<file path="config.mk">
export PLATFORM = asap7
export DESIGN_NAME = vga_sync_gen
export DESIGN_NICKNAME = d
export VERILOG_FILES = /design/src/rtl/vga_sync_gen.sv
export SDC_FILE = /design/constraint.sdc
export NUM_CORES = 1
export LEC_CHECK = 0
export ABC_CLOCK_PERIOD_IN_PS = 230
export BUFFER_PORTS_ARGS = -buffer_cell BUFx2_ASAP7_75t_R
export CORE_ASPECT_RATIO = 0.7
export CORE_UTILIZATION = 28
export CORNER = BC
export DETAILED_ROUTE_END_ITERATION = 10
export PLACE_DENSITY = 0.58
export RECOVER_POWER = 50
export SLEW_MARGIN = 20
export SYNTH_ARGS = -nofsm -noshare
export SYNTH_HDL_FRONTEND = slang
export SYNTH_SLANG_ARGS = --single-unit
</file>
<file path="constraint.sdc">
# times in ps, capacitances in fF
create_clock -name clk -period 230 [get_ports clk]
set_clock_uncertainty 5 [all_clocks]
set_input_delay 34.5 -clock clk [delete_from_list [all_inputs] [get_ports clk]]
set_output_delay 34.5 -clock clk [all_outputs]
set_load 1 [all_outputs]
</file>
<file path="src/rtl/vga_sync_gen.sv">
// VGA timing generator: pixel-rate divider, h/v counters and glitch-free registered sync/blank outputs.
// Defaults give 640x480@60 Hz from a 100 MHz clock (25 MHz pixel rate).
module vga_sync_gen #(
  parameter int unsigned H_DISPLAY = 640,
  parameter int unsigned H_FRONT   = 16,
  parameter int unsigned H_SYNC    = 96,
  parameter int unsigned H_BACK    = 48,
  parameter int unsigned V_DISPLAY = 480,
  parameter int unsigned V_FRONT   = 10,
  parameter int unsigned V_SYNC    = 2,
  parameter int unsigned V_BACK    = 33,
  parameter int unsigned TICK_DIV  = 4
) (
  input  logic       clk,
  input  logic       reset,
  output logic [9:0] x,
  output logic [9:0] y,
  output logic       hsync,
  output logic       vsync,
  output logic       video_on,
  output logic       p_tick,
  output logic       vblank_tick
);

  localparam int unsigned CW       = 10;
  localparam int unsigned DW       = (TICK_DIV > 1) ? $clog2(TICK_DIV) : 1;
  localparam int unsigned H_TOTAL  = H_DISPLAY + H_FRONT + H_SYNC + H_BACK;
  localparam int unsigned V_TOTAL  = V_DISPLAY + V_FRONT + V_SYNC + V_BACK;
  localparam int unsigned HS_START = H_DISPLAY + H_FRONT;
  localparam int unsigned HS_END   = H_DISPLAY + H_FRONT + H_SYNC;
  localparam int unsigned VS_START = V_DISPLAY + V_FRONT;
  localparam int unsigned VS_END   = V_DISPLAY + V_FRONT + V_SYNC;

  logic [DW-1:0] div_q, div_d;
  logic [CW-1:0] h_q, h_d;
  logic [CW-1:0] v_q, v_d;
  logic          hsync_q, hsync_d;
  logic          vsync_q, vsync_d;
  logic          video_on_q, video_on_d;
  logic          vblank_tick_q, vblank_tick_d;
  logic          h_last;

  assign p_tick = (div_q == DW'(TICK_DIV - 1));
  assign h_last = (h_q == CW'(H_TOTAL - 1));

  // Next-state counters; sync/blank decode works on the next values so pins change with x/y.
  always_comb begin
    div_d = div_q + DW'(1);
    h_d   = h_q;
    v_d   = v_q;
    if (p_tick) begin
      div_d = '0;
      h_d   = h_last ? '0 : h_q + CW'(1);
      if (h_last) begin
        v_d = (v_q == CW'(V_TOTAL - 1)) ? '0 : v_q + CW'(1);
      end
    end
    hsync_d       = !((h_d >= CW'(HS_START)) && (h_d < CW'(HS_END)));
    vsync_d       = !((v_d >= CW'(VS_START)) && (v_d < CW'(VS_END)));
    video_on_d    = (h_d < CW'(H_DISPLAY)) && (v_d < CW'(V_DISPLAY));
    vblank_tick_d = p_tick && (h_d == '0) && (v_d == CW'(V_DISPLAY));
  end

  always_ff @(posedge clk) begin
    if (reset) begin
      div_q         <= '0;
      h_q           <= '0;
      v_q           <= '0;
      hsync_q       <= 1'b1;
      vsync_q       <= 1'b1;
      video_on_q    <= 1'b1;
      vblank_tick_q <= 1'b0;
    end else begin
      div_q         <= div_d;
      h_q           <= h_d;
      v_q           <= v_d;
      hsync_q       <= hsync_d;
      vsync_q       <= vsync_d;
      video_on_q    <= video_on_d;
      vblank_tick_q <= vblank_tick_d;
    end
  end

  assign x           = h_q;
  assign y           = v_q;
  assign hsync       = hsync_q;
  assign vsync       = vsync_q;
  assign video_on    = video_on_q;
  assign vblank_tick = vblank_tick_q;

endmodule

</file>
After elaboration in Yosys (flattened, before gate mapping)
Index checks and enable logic that the tools add are counted.
{ "word_totals": {"output_inout_bits": 25, "mem_bits_ro": 0, "latchBits": 0, "memories": 0, "ram_bits": 0, "register_bits": 26, "wordCells": 34} }
{ "classes": {"reduce_logical": 9, "order_cmp": 6, "bitwise_logic": 0, "div": 0, "n_shift": 0, "mul": 0, "n_eq_ne": 4, "n_mux": 5, "add_sub_neg": 3} }
{ "ops": {"columns": ["op", "count"], "rows": [
  ["10-bit two-way mux", 5],
  ["10-bit by 1-bit adder with 10-bit output (second input constant)", 2],
  ["10-bit == test (second input constant)", 2],
  ["10-bit less-than comparator (second input constant)", 2],
  ["10-bit by 9-bit less-than comparator with 1-bit output (second input constant)", 2],
  ["10-bit by 9-bit == test with 1-bit output (second input constant)", 1],
  ["10-bit >= comparator (second input constant)", 1],
  ["10-bit by 9-bit >= comparator with 1-bit output (second input constant)", 1],
  ["10-bit logical NOT", 1],
  ["1-bit logical AND", 5],
  ["2-bit by 1-bit adder with 2-bit output (second input constant)", 1],
  ["2-bit == test (second input constant)", 1],
  ["1-bit logical NOT", 2],
  ["2-bit OR reduction", 1]
]} }

Depth between registers and ports, before layout
{ "depth": {"ltp_word": 7, "mapped_depth": 7} }

Worst setup path after synthesis
OpenSTA, ideal clock, no wires.
{ "synth_path": {"path_type": "register to register", "start": "reg div_q[0]", "end": "reg vsync_q, in the netlist vsync", "t_arrival_ps": 233.4, "path_buffers": 1, "required_ps": 213.9, "stages_incl_launch_ff": 8, "setup_ps": 11.1, "setup_slack_ps": -19.5, "path_cell_list": "DFFHQNx1 > OR5x1 > OR2x2 > BUFx6f > OR5x1 > XNOR2x1 > OR2x2 > OR5x1"} }
{ "synth_via": {"elab_chain_cells": 5} }
{ "synth_rtl": {"columns": ["element", "line_no", "rtl"], "rows": [
  ["from (decl)", "34", "logic [DW-1:0] div_q, div_d;"],
  ["from (signal assigned)", "74", "div_q <= div_d;"],
  ["2-bit == test (*)", "43", "assign p_tick = (div_q == DW'(TICK_DIV - 1));"],
  ["10-bit two-way mux (*)", "51", "if (p_tick) begin"],
  ["10-bit by 9-bit >= comparator with 1-bit output / 10-bit by 9-bit less-than comparator with 1-bit output (equally long branches)", "59", "vsync_d = !((v_d >= CW'(VS_START)) && (v_d < CW'(VS_END)));"],
  ["1-bit logical AND (*)", "59", null],
  ["1-bit logical NOT (*)", "59", null],
  ["to (signal assigned)", "78", "vsync_q <= vsync_d;"],
  ["to (decl)", "38", "logic vsync_q, vsync_d;"]
]} }
Mark *: on every way between the ends. The rest lies on a longest branch, timed or not.
A chain may end at the register's enable or synchronous reset.

Final worst setup path
{ "layout_path": {"start": "reg h_q[0], in the netlist x[0]", "end": "reg hsync_q, in the netlist hsync"} }
{ "layout_via": {"elab_chain_cells": 6} }
{ "layout_rtl": {"columns": ["element", "line_no", "rtl"], "rows": [
  ["from (decl)", "35", "logic [CW-1:0] h_q, h_d;"],
  ["from (signal assigned)", "67", "h_q <= '0;"],
  ["from (signal assigned)", "75", "h_q <= h_d;"],
  ["10-bit by 1-bit adder with 10-bit output / 10-bit == test (equally long branches)", "53, 44", null],
  ["10-bit two-way mux", "53", "h_d = h_last ? '0 : h_q + CW'(1);"],
  ["10-bit two-way mux (*)", "51", null],
  ["10-bit >= comparator / 10-bit less-than comparator (equally long branches)", "58", "hsync_d = !((h_d >= CW'(HS_START)) && (h_d < CW'(HS_END)));"],
  ["1-bit logical AND (*)", "58", null],
  ["1-bit logical NOT (*)", "58", null],
  ["to (signal assigned)", "77", "hsync_q <= hsync_d;"],
  ["to (decl)", "37", "logic hsync_q, hsync_d;"]
]} }
Marks and branches as above.

==> results.rst <==
.. list-table::
   :header-rows: 1

   * - Metric
     - Value
   * - Slew of the pin with the lowest slew margin
     - 87.0 ps
   * - Total power draw
     - 263 uW
   * - RSZ-0062 raised after global routing
     - no
   * - Cell internal power dissipation
     - 206 uW
   * - Net switching power
     - 57.5 uW
   * - Launch point of the worst hold path
     - reset
   * - Post-CTS Repair Setup Buffers
     - 0
   * - CP cell instances
     - OR5x1 > OR4x2 > NOR3x1 > XNOR2x2 > OR3x1 > OR5x1
   * - Count of distinct cell types in the synthesized netlist
     - 26
   * - Hold violation total from the final report
     - 0
   * - All-Layer GR Usage
     - 4.52%
   * - Minimum setup slack among reg-to-reg paths
     - 6 ps
   * - Count of non-filler cells in the finished layout
     - 254
   * - Routed len/inst
     - 1.52 um
   * - Fraction of power consumed by the clock network
     - 29.9%
   * - Number of nets in the final layout
     - 207
   * - Worst hold stages
     - 2
   * - Via count of the first global-routing pass
     - 1,328
   * - Cell class contributing the biggest share of worst-path delay
     - simple AND/OR/NAND/NOR gates
   * - Final routed DRC violation total
     - 0
   * - Cells taking the most area after synthesis
     - DFFHQNx1_ASAP7_75t_R 38%, XNOR2x2_ASAP7_75t_R 8.1%, INVx1_ASAP7_75t_R 6.6%
   * - Endpoint type of the worst setup path
     - flop
   * - Vias
     - 1,466
   * - Worst-skew pair later-pin latency
     - 38 ps
   * - Quantity of hold-fixing buffers added after cts
     - 0
   * - Critical Path Most Common Cell
     - OR5x1_ASAP7_75t_R
   * - Die Footprint
     - 109 um2
   * - YS warnings
     - 1
   * - Total Routed Length
     - 387 um
   * - Reg-to-Reg End
     - hsync$_SDFF_PP1_
   * - Class of the most critical setup path
     - flop to flop
   * - Maximum achievable frequency
     - 4460 MHz
   * - Startpoint type of the worst setup path
     - flop
   * - Power per Cell Area
     - 10,700 nW/um2
   * - Peak fanout along the critical path
     - 5
   * - Pin count of the biggest net entering global routing
     - 17
   * - Sequential cell fraction of total power
     - 65.3%
   * - Die boundary width
     - 12.1 um
   * - Netlist area before placement
     - 19.8 um2
   * - Cells after synthesis
     - 161
   * - Leading area contributor after synthesis
     - DFFHQNx1_ASAP7_75t_R
   * - Hold Crit Class
     - primary input to flop
   * - Depth of the CTS H-tree
     - 1
   * - Root buffer cell
     - BUFx2_ASAP7_75t_R
   * - Hpwl dp
     - 309 um
   * - Clock sink total
     - 26
   * - Worst Hold Path EP
     - y[1]$_SDFF_PP0_
   * - Combinational group share of total power
     - 4.8%
   * - Synth-to-layout area growth
     - 24.6%
   * - Crit path largest cell delay
     - 44 ps
   * - Sequential fraction of the synthesis area
     - 38.3%
   * - Clock transition at the register clock pins on the worst setup and hold paths after CTS
     - 32 ps
   * - Syn nets
     - 163
   * - Global placer's final weighted congestion
     - 0.509
   * - Average via count per standard cell
     - 5.77
   * - Utilization of the core after routing
     - 36.6%
   * - Number of filler cells placed in the layout
     - 352
   * - Maximum buffer depth of the clock tree
     - 2
   * - Starting Density
     - 29.4%
   * - Antenna fix cells
     - 0
   * - Slowest library cell on the worst path
     - OR5x1_ASAP7_75t_R
   * - Arrival time of data at the critical path endpoint
     - 255 ps
   * - Rel. slew slack
     - 72.8%
   * - Max-slew violation count
     - 0
   * - Max capacitance violation total
     - 0
   * - Static leakage power
     - 0.0175 uW
   * - CTS tree
     - done
   * - Antenna Violating Nets Remaining
     - 0
   * - FF-to-FF path depth
     - 6
   * - Ratio of final minimum period to clock period
     - 97.4%
   * - Syn Area/Cell
     - 0.123 um2
   * - Most common cell after layout, fill and taps aside
     - BUFx2_ASAP7_75t_R
   * - Wire length of the first global-routing pass
     - 626 um
   * - Fraction of synthesized cell area taken by the top area cell type
     - 38.3%
   * - Proportion of layout cells with a drive suffix above 1
     - 41.2%
   * - Die height
     - 9.04 um
   * - Total of endpoints with negative setup slack in the final report
     - 0
   * - Number of buffers inserted during clock tree synthesis
     - 3
   * - Buf+Inv Stages, Crit Path
     - 0
   * - Total gr overflow
     - 0
   * - Minimum period implied by the final worst setup slack
     - 224 ps
   * - Post-synthesis sequential element count
     - 26
   * - Core footprint
     - 67.4 um2
   * - Switching Share
     - 21.8%
   * - IO buf count
     - 26
   * - Number of iterations in the first detailed-routing pass
     - 2
   * - Site Rows
     - 25
   * - Iteration-0 DRC Markers
     - 42
   * - IR Drop Worst-Case VDD
     - 2.89 mV
   * - Run status
     - finished, final reports clean
   * - Post-CTS resize count
     - 0
   * - Top library cells by usage in the layout, fill and taps aside
     - 37 x BUFx2_ASAP7_75t_R, 30 x INVx1_ASAP7_75t_R, 26 x DFFHQNx1_ASAP7_75t_R
   * - Placed cell count
     - 250
   * - Startpoint of the worst-slack reg-to-reg timing path
     - x[0]$_SDFF_PP0_
   * - Required time worst endpoint
     - 261 ps
   * - # IOs
     - 27
-- cell families after synthesis --
kind of cell / synth area share (%)
and+or+nand+nor: 34.0
AOI/OAI and AO/OA: 8.32
xor gates and xnor gates: 9.79
DFF: 38.3
buffers and inverters: 9.57
-- worst register-to-register path: stages (launching register included) --
cell and delay (ps):
DFFHQNx1_ASAP7_75t_R 41, OR5x1_ASAP7_75t_R 44, OR4x2_ASAP7_75t_R 38, NOR3x1_ASAP7_75t_R 15, XNOR2x2_ASAP7_75t_R 28, OR3x1_ASAP7_75t_R 22
OR5x1_ASAP7_75t_R 30
-- power groups by stage --
stage	sequential [uW]	clock [uW]	combinational, uW
CTS	172	81.5	13.0
global placement	179	0	13.1
floorplan	180	0	7.97
global route	172	84.4	13.4
detailed placement	179	0	13.0
finish	172	78.8	12.6
-- through the flow --
step | setup WS, ps | hold WS (ps) | setup TNS (ps) | instance area, um2
final | 5.95 | 8.82 | 0 | 24.7
after global routing | 1.02 | 7.94 | 0 | 24.7
after global placement | 3.48 | 46.1 | 0 | 24.5
after detailed placement | 1.69 | 46.5 | 0 | 24.5
after CTS | 5.29 | 8.41 | 0 | 24.8
after floorplan | -9.09 | 41.0 | -14.6 | 19.9
-- flip-flops by register name, indices dropped and copies added, names as in the netlist --
| signal | cells |
|---|---|
| div_q | 2 |
| hsync | 1 |
| vblank_tick | 1 |
| video_on | 1 |
| vsync | 1 |
| x | 10 |
| y | 10 |
-- worst max-delay path by stage --
stage / from / endpoint / depth (start not counted)
floorplan: div_q[0]$_SDFF_PP0_ / hsync$_SDFF_PP1_ / 6
global placement: x[0]$_SDFF_PP0_ / hsync$_SDFF_PP1_ / 6
detailed placement: x[0]$_SDFF_PP0_ / hsync$_SDFF_PP1_ / 6
CTS: x[0]$_SDFF_PP0_ / hsync$_SDFF_PP1_ / 6
global route: x[0]$_SDFF_PP0_ / hsync$_SDFF_PP1_ / 6
finish: x[0]$_SDFF_PP0_ / hsync$_SDFF_PP1_ / 6
-- Yosys cell counts --
cell type             number
AOI21x1_ASAP7_75t_R        1
AO32x1_ASAP7_75t_R         1
AND5x1_ASAP7_75t_R         2
AND2x2_ASAP7_75t_R        10
AND4x1_ASAP7_75t_R         3
OAI22x1_ASAP7_75t_R        1
XNOR2x2_ASAP7_75t_R       10
OR2x2_ASAP7_75t_R          6
AO21x1_ASAP7_75t_R         3
DFFHQNx1_ASAP7_75t_R      26
XOR2x2_ASAP7_75t_R         1
OAI21x1_ASAP7_75t_R        3
BUFx2_ASAP7_75t_R          6
BUFx6f_ASAP7_75t_R         1
XNOR2x1_ASAP7_75t_R        1
INVx1_ASAP7_75t_R         30
AND3x1_ASAP7_75t_R        10
OR3x1_ASAP7_75t_R          9
OA21x2_ASAP7_75t_R         5
AOI22x1_ASAP7_75t_R        1
OR4x1_ASAP7_75t_R          9
NAND3x1_ASAP7_75t_R        1
NOR2x1_ASAP7_75t_R         9
OR5x1_ASAP7_75t_R          5
NAND2x1_ASAP7_75t_R        6
NOR3x1_ASAP7_75t_R         1
-- routing by layer --
layer	part of all wire, %	vias to the layer above	wire length, um	track usage, %
M7	0	-	0	0
M6	0	0	0	0
M5	2.3	0	9	0.682
M4	8.8	17	34	2.14
M3	38	70	147	7.35
M2	51	765	196	11.8
M1	-	614	-	-
-- layout make-up --
cell class                      instances  area, um2  share of cell area (%)
Clock buffer                            4      0.335                    1.36
Timing Repair Buffer                   46       3.59                    14.5
Multi-Input combinational cell         98       10.4                    42.1
Tap cell                               50       1.46                    5.91
Inverter                               30       1.31                    5.32
Sequential cell                        26       7.58                    30.7
Power figures use the tool's default switching activity.
